===== src/rtl/dual_port_ram.sv =====
// Simple dual-port flop RAM: port A writes, port B reads with one cycle of latency.
// A write and a read to the same address on the same edge return the new data (write-first).
module dual_port_ram #(
    parameter int DATA_WIDTH = 8,
    parameter int ADDR_WIDTH = 4,
    parameter int DEPTH      = 2 ** ADDR_WIDTH
) (
    input  logic                  clk,
    input  logic                  rst_n,
    input  logic                  we_a,
    input  logic [ADDR_WIDTH-1:0] addr_a,
    input  logic [DATA_WIDTH-1:0] data_a,
    input  logic                  re_b,
    input  logic [ADDR_WIDTH-1:0] addr_b,
    output logic [DATA_WIDTH-1:0] data_b
);

    logic [DEPTH-1:0][DATA_WIDTH-1:0] r_mem;
    logic [DATA_WIDTH-1:0]            r_data_b;
    logic                             w_bypass;
    logic [DATA_WIDTH-1:0]            w_rd_word;

    assign w_bypass  = we_a && (addr_a == addr_b);
    assign w_rd_word = w_bypass ? data_a : r_mem[addr_b];

    // Flop storage so reset can clear every word.
    always_ff @(posedge clk or negedge rst_n) begin
        if (!rst_n) begin
            r_mem <= '0;
        end else if (we_a) begin
            r_mem[addr_a] <= data_a;
        end
    end

    always_ff @(posedge clk or negedge rst_n) begin
        if (!rst_n) begin
            r_data_b <= '0;
        end else if (re_b) begin
            r_data_b <= w_rd_word;
        end
    end

    assign data_b = r_data_b;

endmodule


===== config.mk =====
export PLATFORM = asap7
export DESIGN_NAME = dual_port_ram
export DESIGN_NICKNAME = d
export VERILOG_FILES = /design/src/rtl/dual_port_ram.sv
export SDC_FILE = /design/constraint.sdc
export NUM_CORES = 1
export LEC_CHECK = 0
export BUFFER_PORTS_ARGS = -buffer_cell BUFx2_ASAP7_75t_R
export CORE_UTILIZATION = 40
export CORNER = TC
export DETAILED_ROUTE_END_ITERATION = 12
export HOLD_SLACK_MARGIN = 6.0
export PLACE_DENSITY = 0.58
export REMOVE_ABC_BUFFERS = 1
export SYNTH_ARGS = -nofsm -noshare
export SYNTH_HDL_FRONTEND = slang
export SYNTH_SLANG_ARGS = --single-unit

===== constraint.sdc =====
# times in ps, capacitances in fF
create_clock -name clk -period 220 [get_ports clk]
set_input_delay 33 -clock clk [delete_from_list [all_inputs] [get_ports clk]]
set_output_delay 33 -clock clk [all_outputs]
set_load 10 [all_outputs]

# Word-level counts from Yosys, hierarchy flattened
# Cells that the tools add are included.
# totals
ff_bits	136
input_bits	20
output_inout_bits	8
wordCells	29
# op_classes
magnitude_cmp	3
eq_ne	1
n_mux	6
reduce_logical	2
# op_table
cell	count
$bwmux 128	1
$bmux 8 s4	1
$demux 8 s4	1
$mux 8	3
$lt 4x5->1 const B	2
$eq 4x4->1	1
$ge 4x1->1 const B	1
$logic_and 1x1->1	2

# Depth between registers and ports, before layout
# Gate-level depths: netlist (run 1).
# logic_depth
word_depth	5
mapped_depth	8
mapped_depth_nobuf	5

# Least setup slack after synthesis (run 1)
# No wires, ideal clock.
# synth_timing
path_type	input -> register
start	input addr_a[1]
end	register r_mem[37] in the netlist's numbering
setup_time_ps	18.8
arrival_time_ps	211.9
required_ps	201.2
setup_slack_ps	-10.7
path_stages	7
path_buffers	3
path_cell_list	BUFx4f > OR3x1 > OR3x1 > BUFx2 > BUFx3 > NAND2x1 > OA21x2
# synth_between
elab_chain_cells	5
elab_cells_between_ends	6
cone_classes	2 x order compare; 3 x mux; 1 x reduce/logical
# synth_rtl
element	line_no	rtl
from (decl)	11	input logic [ADDR_WIDTH-1:0] addr_a,
$lt 4x5->1 (not written as such) / $ge 4x1->1 (equally long branches)	31	r_mem[addr_a] <= data_a;
$logic_and 1x1->1 (not written as such)	31	
$mux 8 (not written as such)	31	
$demux 8 s4 (*)	31	
$bwmux 128 (*)	31	
to (signal, indexed assignment)	31	
to (decl)	18	logic [DEPTH-1:0][DATA_WIDTH-1:0] r_mem;
# Every way passes the cells marked *; elsewhere a longest branch is shown, timed or not.
# A chain may end at the register's enable or synchronous reset.

# Worst setup path after layout (run 1)
# layout_timing
start	register r_mem[83] in the netlist's numbering
end	register r_data_b[3], in the netlist data_b[3]
# layout_between
elab_chain_cells	3
# layout_rtl
element	line_no	rtl
$bmux 8 s4	24	assign w_rd_word = w_bypass ? data_a : r_mem[addr_b];
$mux 8 (not written as such)	24	
$mux 8	24	
to (signal assigned)	39	r_data_b <= w_rd_word;
to (decl)	19	logic [DATA_WIDTH-1:0] r_data_b;
# No other way between the ends. The select of a mux whose other input is x is not followed.

==> results of run 1 <==
[through the flow]
stage          std cells  TNS [ps]  total power [mW]
2_1_floorplan        776    -149.1             1.491
3_3_place_gp         978     -1510             1.621
3_5_place_dp         978     -1600             1.628
4_1_cts             1027   -0.9021             2.388
5_1_grt             1047    -44.84             2.488
6_report            1047   -0.3496             2.415
[power breakdown]
part / leakage [nW] / switching [mW] / internal [mW]
logic: 59.6 / 0.290 / 0.396
clock network: 7.40 / 0.305 / 0.430
registers: 25.4 / 0.109 / 0.885
total: 92.3 / 0.704 / 1.71
[cell families (layout without fill, tap and decap cells)]
group	Yosys count	after routing
other	1	136
AND/OR/NAND/NOR	244	244
AO/OA/AOI/OAI	240	240
flip-flops	136	136
XOR/XNOR	4	4
buffers and inverters	74	169
[worst register-to-register path, delay by kind of cell (launching register included)]
family | cells | stage delay, ps
compound gates | 3 | 94
flops | 1 | 60
simple gates | 2 | 47
[worst paths after layout]
path,cells past startpoint,from,slack (ps),to
max,5,r_mem[83],-0.3,data_b[3]
min,4,rst_n,7,r_mem[35]
min in group clk,3,data_a[3],10,r_mem[11]
min reg2reg,2,r_mem[79],70,r_mem[79]
max in group asynchronous,4,rst_n,150,r_mem[47]
max reg2reg,5,r_mem[83],-0.3,data_b[3]
[registers in the layout, summed over array words and instances (netlist names)]
register,flops
data_b,8
r_mem,128
[Yosys cell counts (3+ instances only)]
cell / number
OA211x2: 10
NOR2x1: 59
OR3x1: 13
BUFx3: 15
AO22x1: 14
OA31x2: 8
NOR3x1: 8
OA21x2: 80
AND4x1: 3
NAND2x1: 77
AND2x2: 59
BUFx6f: 3
DFFASRHQNx1: 136
OR2x2: 10
XOR2x2: 4
AO21x1: 112
BUFx2: 39
INVx1: 15
AOI21x1: 8
AND3x1: 12
AOI22x1: 8
[per-layer routing]
metal / global-route usage / vias up / wire [um]
M1: - / 2656 / -
M3: 0.1867 / 395 / 1231
M5: 0.02027 / 0 / 40
M4: 0.01770 / 38 / 192
M6: 0 / 0 / 0
M2: 0.2173 / 4231 / 946
M7: 0 / - / 0
[cell type report]
type | count | area, um2
Inverter | 16 | 0.8311
Clock inverter | 9 | 0.7582
Clock buffer | 23 | 4.447
Fill cell | 1317 | 129.3
Tie cell | 136 | 5.949
Multi-Input combinational cell | 488 | 47.60
Timing Repair Buffer | 121 | 12.48
Sequential cell | 136 | 51.55
Tap cell | 118 | 3.441
[timing repair]
item	CTS	global route
setup buffers	4	20
pin swaps	0	17
resized for setup	31	5
endpoints found under the hold margin	82	0
hold buffers	13	0
setup endpoints to repair	12	16
==> summary.md, run 1 <==
| Metric | Value |
|---|---|
| Slowest CP cell | `DFFASRHQNx1` |
| Initial Utilization | `0.4079` |
| Synth Flop Type | `DFFASRHQNx1` |
| I/O Pins | `28` |
| Distinct cells, synth | `27` |
| DRT iter0 DRCs | `179` |
| Post-synth ARST share | `1.000` |
| Final Cycle Share | `1.002` |
| WL per Instance | `2.302 um` |
| Worst skew pair latency | `85 ps` |
| Largest cells by area after synthesis | `DFFASRHQNx1, AO21x1, OA21x2` |
| Final Util | `0.4957` |
| Synth top area share | `0.4930` |
| Worst Path Max Fanout | `2` |
| Minimum clock period | `220.3 ps` |
| Dpl ws | `-41.01 ps` |
| Total gr overflow | `0` |
| Largest area contributor in the netlist | `DFFASRHQNx1` |
| Worst path bufs/invs | `0` |
| Number of H-tree levels | `4` |
| Failing checks | `negative setup slack` |
| CP cell instances | `OR2x2, OA211x2, AO21x1, NOR3x1, OA31x2` |
| Max-slew violation count | `0` |
| Worst EP required | `284 ps` |
| Clock Tree Buf Depth | `2` |
| Area grow syn2layout | `21.51%` |
| RD Place Congestion | `0.5824` |
| Syn Area/Cell | `0.1496 um2` |
| Post-DR vias/cell | `6.991` |
| Row cnt | `59` |
| Largest family of logic cells by synthesized area | `compound AO/OA/AOI/OAI gates` |
| Status | `finished with violations` |
| Vias in the first global route | `6602` |
| PortBufs | `27` |
| Max-Cap Viols | `0` |
| Antenna-violating nets left | `0` |
| Sequential area share after synthesis | `0.4930` |
| Fin area | `127.1 um2` |
| Hold Crit Class | `in2async` |
| CORE AREA | `256.3 um2` |
| PwrDens | `19010 nW/um2` |
| Die Wd | `18.17 um` |
| Die outline area | `330.1 um2` |
| Layout cell share with drive strength beyond 1 | `0.3638` |
| Post-Syn Instances | `699` |
| Most frequent cells in the layout | `DFFASRHQNx1, TIEHIx1, AO21x1` |
| Critical path data arrival time | `284 ps` |
| Peak VDD IR | `9.293 mV` |
| Max incr delay on CP | `60 ps` |
| Root Buffer | `BUFx4` |
| WL final | `2.410 mm` |
| Slew @ Worst Pin | `118.0 ps` |
| CP delay by family, top | `compound AO/OA/AOI/OAI gates` |
| Worst Skew | `5.626 ps` |
| Setup CP Type | `reg2reg` |
| DP Area | `118.1 um2` |
| Number of buffers created by CTS | `17` |
| Largest net degree at the start of global routing | `31` |
| Detailed Routing Iterations Pass 1 | `4` |
| FMAX | `4538 MHz` |
| CP endpoint kind | `flip-flop` |
| Global-route usage over all layers | `0.09034` |
| Chip Height | `18.17 um` |
| Final Hold Fails | `0` |
| Clock tree sinks | `136` |
| CTS tree | `done` |
| Diode count | `0` |
| DP HPWL | `1.599 mm` |
| Adder-cell area share of the yosys netlist | `0` |
| Ys Warns | `1` |
| Nets | `936` |
| RSZ-0062 raised after global routing | `yes` |
| Final hold slack | `7.230 ps` |
| Routed via count | `7320` |
| Setup slack after layout | `-0.3496 ps` |
| Clock-pin slew on the worst setup and hold paths | `16 ps` |
| Post-synthesis simple-gate area fraction | `0.2112` |
| Max transition margin | `0.6312` |
| Worst setup SP type | `flip-flop` |
| Leakage power | `92.32 nW` |
| First-pass GRT wire length | `3.662 mm` |
| Drc violations | `0` |
| Post-synthesis compound-gate area fraction | `0.2373` |
| Yosys reg bits | `136` |
| Setup Viol. Count Final | `1` |
| Mapped Area | `104.6 um2` |
| Xor and xnor area share after synthesis | `0.006135` |
No activity file was read; power rests on OpenSTA's default activity.
==> run 2, diff against run 1 <==
--- a/config.mk
+++ b/config.mk
@@ -6,12 +6,12 @@
 export NUM_CORES = 1
 export LEC_CHECK = 0
 export BUFFER_PORTS_ARGS = -buffer_cell BUFx2_ASAP7_75t_R
+export CORE_MARGIN = 1.2
 export CORE_UTILIZATION = 40
 export CORNER = TC
 export DETAILED_ROUTE_END_ITERATION = 12
 export HOLD_SLACK_MARGIN = 6.0
 export PLACE_DENSITY = 0.58
-export REMOVE_ABC_BUFFERS = 1
 export SYNTH_ARGS = -nofsm -noshare
 export SYNTH_HDL_FRONTEND = slang
 export SYNTH_SLANG_ARGS = --single-unit
==> summary.md, run 2 (synthesis results as in run 1) <==
| Metric | Value |
|---|---|
| FMAX | `4539 MHz (was 4538 MHz)` |
| WL final | `2.469 mm (was 2.410 mm)` |
| DRT iter0 DRCs | `181 (was 179)` |
| WL per Instance | `2.338 um (was 2.302 um)` |
| Max-Cap Viols | `0 (unchanged)` |
| Busiest layer in global routing | `M2 (unchanged)` |
| CORE AREA | `256.3 um2 (unchanged)` |
| Worst Skew | `5.970 ps (was 5.626 ps)` |
| Clock tree sinks | `136 (unchanged)` |
| CP delay by family, top | `compound AO/OA/AOI/OAI gates (unchanged)` |
| Initial Utilization | `0.4079 (unchanged)` |
| Global-route usage over all layers | `0.08754 (was 0.09034)` |
| Clock Tree Buf Depth | `2 (unchanged)` |
| Placed cell count | `986 (was 978)` |
| Vias in the first global route | `6345 (was 6602)` |
| Setup slack after layout | `-0.3121 ps (was -0.3496 ps)` |
| Final Cycle Share | `1.001 (was 1.002)` |
| Worst Path Max Fanout | `2 (unchanged)` |
| Final Non-Filler Cells | `1056 (was 1047)` |
| Slowest CP cell | `DFFASRHQNx1 (unchanged)` |
| PortBufs | `27 (unchanged)` |
| Nets | `945 (was 936)` |
| Minimum clock period | `220.3 ps (about the same)` |
| Peak VDD IR | `6.638 mV (was 9.293 mV)` |
| Reg-to-Reg End | `data_b[2] (was data_b[3])` |
| Die outline area | `344.8 um2 (was 330.1 um2)` |
| Final hold slack | `10.30 ps (was 7.230 ps)` |
| Post-DR vias/cell | `7.029 (was 6.991)` |
| Chip Height | `18.57 um (was 18.17 um)` |
| Worst flop-to-flop path startpoint | `r_mem[114] (was r_mem[83])` |
| Antenna-violating nets left | `0 (unchanged)` |
| TNS Setup | `-0.6057 ps (was -0.3496 ps)` |
| CP endpoint kind | `flip-flop (unchanged)` |
| DP HPWL | `1.690 mm (was 1.599 mm)` |
| Routed via count | `7423 (was 7320)` |
| Setup CP Type | `reg2reg (unchanged)` |
| RSZ-0062 raised after global routing | `yes (unchanged)` |
| CP cell instances | `OR2x2, OA211x2, AOI21x1, AND3x1, OA31x2 (was OR2x2, OA211x2, AO21x1, NOR3x1, OA31x2)` |
| Max-slew violation count | `0 (unchanged)` |
| Largest net degree at the start of global routing | `39 (was 31)` |
| Row cnt | `59 (unchanged)` |
| I/O Pins | `28 (unchanged)` |
| Fin area | `127.4 um2 (was 127.1 um2)` |
| Number of buffers created by CTS | `17 (unchanged)` |
| CTS tree | `done (unchanged)` |
| PwrDens | `18860 nW/um2 (was 19010 nW/um2)` |
| Die Wd | `18.57 um (was 18.17 um)` |
| DP Area | `118.6 um2 (was 118.1 um2)` |
| Setup Viol. Count Final | `3 (was 1)` |
| RD Place Congestion | `0.5869 (was 0.5824)` |
| Worst skew pair latency | `85 ps (about the same)` |
| Leakage power | `92.18 nW (was 92.32 nW)` |
| Worst R2R Setup Slack | `-0.3 ps (about the same)` |
| GRT M3 Usage | `0.1695 (was 0.1867)` |
| Final Hold Fails | `0 (unchanged)` |
| Diode count | `0 (unchanged)` |
| Number of H-tree levels | `4 (unchanged)` |
| Final Util | `0.4969 (was 0.4957)` |
| Most frequent cells in the layout | `DFFASRHQNx1, TIEHIx1, AO21x1 (unchanged)` |
| Critical path data arrival time | `284 ps (about the same)` |
| Hold path depth | `3` |
| Status | `finished with violations (unchanged)` |
| Total gr overflow | `0 (unchanged)` |
| Layout cell share with drive strength beyond 1 | `0.3678 (was 0.3638)` |
| Hold Crit Class | `in2reg (was in2async)` |
| Drc violations | `0 (unchanged)` |
| Max transition margin | `0.7057 (was 0.6312)` |
| Clock-pin slew on the worst setup and hold paths | `16 ps (about the same)` |
| Detailed Routing Iterations Pass 1 | `4 (unchanged)` |
| Worst hold start | `data_a[5]` |
| Worst EP required | `284 ps (about the same)` |
| Area grow syn2layout | `21.82% (was 21.51%)` |
| WHS Endpoint | `r_mem[117]` |
| Reg2reg path depth | `5 (unchanged)` |
| Worst setup SP type | `flip-flop (unchanged)` |
| Worst path bufs/invs | `0 (unchanged)` |
| Failing checks | `negative setup slack (unchanged)` |
| Largest register FFs | `128 (unchanged)` |
| Largest Register | `r_mem (unchanged)` |
| Slew @ Worst Pin | `94.18 ps (was 118.0 ps)` |
| Root Buffer | `BUFx4 (unchanged)` |
| Max incr delay on CP | `60 ps (about the same)` |
| M2 Resource Use GR | `0.2263 (was 0.2173)` |
| GR Util M4 | `0.01931 (was 0.01770)` |
| First-pass GRT wire length | `3.752 mm (was 3.662 mm)` |
-- run 2: layer usage --
metal	vias to the layer above	routed length [um]
M1	2674	-
M2	4313	1013
M3	411	1211
M4	25	214
M5	0	30
M6	0	0
M7	-	0
-- run 2: worst max path at each step --
stage | startpoint | endpoint | slack, ps | depth (start not counted)
6_report | r_mem[114] | data_b[2] | -0.3 | 5
5_1_grt | data_b[5] | data_b[5] | -7 | 2
4_1_cts | data_b[5] | data_b[5] | -2 | 2
3_5_place_dp | addr_b[0] | data_b[1] | -35 | 7
3_3_place_gp | addr_b[0] | data_b[1] | -34 | 7
2_1_floorplan | addr_a[0] | data_b[0] | -3 | 7
-- run 2: stage by stage --
step	power [mW]	worst slack (ps)
2_1_floorplan	1.520	-3.387
3_5_place_dp	1.642	-34.51
5_1_grt	2.473	-7.236
3_3_place_gp	1.637	-33.94
4_1_cts	2.372	-1.600
6_report	2.403	-0.3121
-- run 2: timing repair --
action | CTS | global route
pin swaps | 8 | 13
setup buffers | 5 | 20
hold endpoints to repair | 103 | 1
setup endpoints to repair | 12 | 16
hold buffers | 12 | 1
gates resized for setup | 32 | 2
-- run 2: where the power goes --
group / internal, mW / switching, mW / leakage, nW
combinational: 0.403 / 0.293 / 59.8
clock: 0.381 / 0.327 / 6.98
sequential: 0.885 / 0.114 / 25.4
-- run 2: cell type report --
| type | instances | area [um2] |
|---|---|---|
| fill | 1341 | 129.0 |
| sequential | 136 | 51.55 |
| multi-input combinational | 488 | 47.57 |
| timing repair buffer | 130 | 13.09 |
| tie | 136 | 5.949 |
| clock buffer | 20 | 3.791 |
| tap | 118 | 3.441 |
| clock inverter | 12 | 1.152 |
| inverter | 16 | 0.8311 |
-- run 2: worst register-to-register path: cells and delay by family, from the launching register on --
kind	cells	stage delay, ps
AO/OA/AOI/OAI	3	82
flip-flops	1	60
AND/OR/NAND/NOR	2	58
==> run 3, diff against run 2 <==
--- a/config.mk
+++ b/config.mk
@@ -11,7 +11,7 @@
 export CORNER = TC
 export DETAILED_ROUTE_END_ITERATION = 12
 export HOLD_SLACK_MARGIN = 6.0
-export PLACE_DENSITY = 0.58
+export PLACE_DENSITY = 0.56
 export SYNTH_ARGS = -nofsm -noshare
 export SYNTH_HDL_FRONTEND = slang
 export SYNTH_SLANG_ARGS = --single-unit
==> constraint.sdc (replaced) <==
# times in ps, capacitances in fF
create_clock -name clk -period 264 [get_ports clk]
set_input_delay 39.6 -clock clk [delete_from_list [all_inputs] [get_ports clk]]
set_output_delay 39.6 -clock clk [all_outputs]
set_load 10 [all_outputs]
==> summary.md, run 3 (synthesis results as in run 1) <==
| Metric | Value |
|---|---|
| Status | `finished clean (was finished with violations)` |
| RD Place Congestion | `0.5592 (was 0.5869)` |
| Register Area | `51.55 um2 (unchanged)` |
| Post-DR vias/cell | `7.086 (was 7.029)` |
| Worst skew pair latency | `86 ps (was 85 ps)` |
| Hold path depth | `3 (unchanged)` |
| Number of buffers created by CTS | `17 (unchanged)` |
| RSZ-0062 raised after global routing | `no (was yes)` |
| Largest net degree at the start of global routing | `93 (was 39)` |
| Slowest CP cell | `DFFASRHQNx1 (unchanged)` |
| Max transition margin | `0.2209 (was 0.7057)` |
| Worst hold start | `data_a[6] (was data_a[5])` |
| FMAX | `4211 MHz` |
| Fill cells | `1302 (was 1341)` |
| Antenna-violating nets left | `0 (unchanged)` |
| Peak VDD IR | `6.358 mV (was 6.638 mV)` |
| Dpl ws | `2.432 ps (was -34.51 ps)` |
| DP HPWL | `1.531 mm (was 1.690 mm)` |
| Most frequent cells in the layout | `DFFASRHQNx1, TIEHIx1, AO21x1 (unchanged)` |
| Setup CP Type | `reg2out (was reg2reg)` |
| I/O Pins | `28 (unchanged)` |
| M2 Wirelength | `984 um (was 1.013 mm)` |
| WHS Endpoint | `r_mem[62] (was r_mem[117])` |
| Critical path data arrival time | `198 ps (was 284 ps)` |
| Multi-input gate area | `47.55 um2 (was 47.57 um2)` |
| Setup slack after layout | `26.51 ps (was -0.3121 ps)` |
| Max-slew violation count | `0 (unchanged)` |
| Diode count | `0 (unchanged)` |
| CTS resizes | `0 (was 32)` |
| CORE AREA | `256.3 um2 (unchanged)` |
| Slew @ Worst Pin | `249.3 ps (was 94.18 ps)` |
| Worst Path Max Fanout | `2 (unchanged)` |
| CP endpoint kind | `primary output (was flip-flop)` |
| Drc violations | `0 (unchanged)` |
| Final Cycle Share | `0.8996` |
| Worst R2R Setup Slack | `42 ps (was -0.3 ps)` |
| Area grow syn2layout | `15.92% (was 21.82%)` |
| Final hold slack | `10.16 ps (was 10.30 ps)` |
| Die outline area | `344.8 um2 (unchanged)` |
| Vias in the first global route | `6337 (was 6345)` |
| Setup Viol. Count Final | `0 (was 3)` |
| Clock Tree Buf Depth | `2 (unchanged)` |
| Global-route usage over all layers | `0.08476 (was 0.08754)` |
| PortBufs | `27 (unchanged)` |
| Hold Crit Class | `in2reg (unchanged)` |
| Worst Skew | `7.495 ps (was 5.970 ps)` |
| Worst setup SP type | `flip-flop (unchanged)` |
| Overall Power | `1.932 mW (was 2.403 mW)` |
| WL M3 | `1.166 mm (was 1.211 mm)` |
| Max incr delay on CP | `57 ps (was 60 ps)` |
| CTS tree | `done (unchanged)` |
| Final Hold Fails | `0 (unchanged)` |
| First-pass GRT wire length | `3.637 mm (was 3.752 mm)` |
| Clock tree sinks | `136 (unchanged)` |
| Nets | `886 (was 945)` |
| Worst flop-to-flop path startpoint | `r_mem[26] (was r_mem[114])` |
| Layout cell share with drive strength beyond 1 | `0.3132 (was 0.3678)` |
| Reg-to-Reg End | `data_b[2] (unchanged)` |
| Chip Height | `18.57 um (unchanged)` |
| Reg2reg path depth | `5 (unchanged)` |
| Row cnt | `59 (unchanged)` |
| Number of H-tree levels | `4 (unchanged)` |
| TNS Setup | `0 ps (was -0.6057 ps)` |
| Largest Register | `r_mem (unchanged)` |
| Worst EP required | `224 ps (was 284 ps)` |
| WL final | `2.376 mm (was 2.469 mm)` |
| DRT iter0 DRCs | `166 (was 181)` |
| Detailed Routing Iterations Pass 1 | `3 (was 4)` |
| WL per Instance | `2.386 um (was 2.338 um)` |
| Largest register FFs | `128 (unchanged)` |
| Leakage power | `83.33 nW (was 92.18 nW)` |
| Root Buffer | `BUFx4 (unchanged)` |
| PwrDens | `15940 nW/um2 (was 18860 nW/um2)` |
| Clock-pin slew on the worst setup and hold paths | `15 ps (was 16 ps)` |
| Max-Cap Viols | `0 (unchanged)` |
| Minimum clock period | `237.5 ps` |
| Routed via count | `7058 (was 7423)` |
| Die Wd | `18.57 um (unchanged)` |
| M4 WL | `185 um (was 214 um)` |
| Total gr overflow | `0 (unchanged)` |
| CP cell instances | `INVx1, BUFx2 (was OR2x2, OA211x2, AOI21x1, AND3x1, OA31x2)` |
| Initial Utilization | `0.4079 (unchanged)` |
[run 3: cell count changes in the layout (fill, tap and decap cells not counted), moves of 3 or more]
cell    before  now
BUFx3       62   16
BUFx6f      35   20
INVx1        7   15
INVx2        9    1
INVx3        1    4
INVx4        7    2
INVx6        4    1
[run 3: cell type report]
cell class | instances | share of cell area
sequential | 136 | 0.4253
multi-input combinational | 488 | 0.3922
timing repair buffer | 71 | 0.05797
tie | 136 | 0.04907
clock buffer | 22 | 0.03464
tap | 118 | 0.02839
clock inverter | 9 | 0.006495
inverter | 16 | 0.005894
[run 3: critical path: cells and delay by family, from the launching register on]
kind	cells	cell delay (ps)
DFF	1	57
buffers and inverters	2	56
[run 3: repair_timing]
action	4_1_cts	5_1_grt
hold buffers	6	1
setup buffers	0	0
endpoints found under the hold margin	158	4
[run 3: routing by layer]
layer / share of wire / vias up / GRT usage
M5: 0.012 / 2 / 0.01391
M4: 0.078 / 26 / 0.01852
M3: 0.49 / 396 / 0.1691
M7: 0.0013 / - / 0.001152
M6: 0.0029 / 2 / 0.002333
M1: - / 2555 / -
M2: 0.41 / 4077 / 0.2112
[run 3: worst max path at each step]
stage                         start   endpoint  slack (ps)  depth (start not counted)
after detailed placement  addr_b[0]  data_b[2]           2                          7
final                     data_b[4]  data_b[4]          27                          2
after global routing      data_b[4]  data_b[4]          16                          2
after floorplan           addr_a[1]  r_mem[37]          27                          7
after CTS                 data_b[4]  data_b[4]          23                          2
after global placement    addr_b[0]  data_b[1]           2                          7
[run 3: power breakdown]
| part | internal (mW) | switching (mW) |
|---|---|---|
| logic | 0.283 | 0.227 |
| clock network | 0.341 | 0.251 |
| registers | 0.738 | 0.0919 |
[run 3: stage by stage]
stage / instances / cell area (um2) / util
2_1_floorplan: 834 / 110.5 / -
3_3_place_gp: 958 / 115.7 / 0.4514
3_5_place_dp: 958 / 115.7 / 0.4514
6_report: 996 / 121.2 / 0.4729
5_1_grt: 996 / 121.2 / 0.4729
4_1_cts: 995 / 121.1 / 0.4726
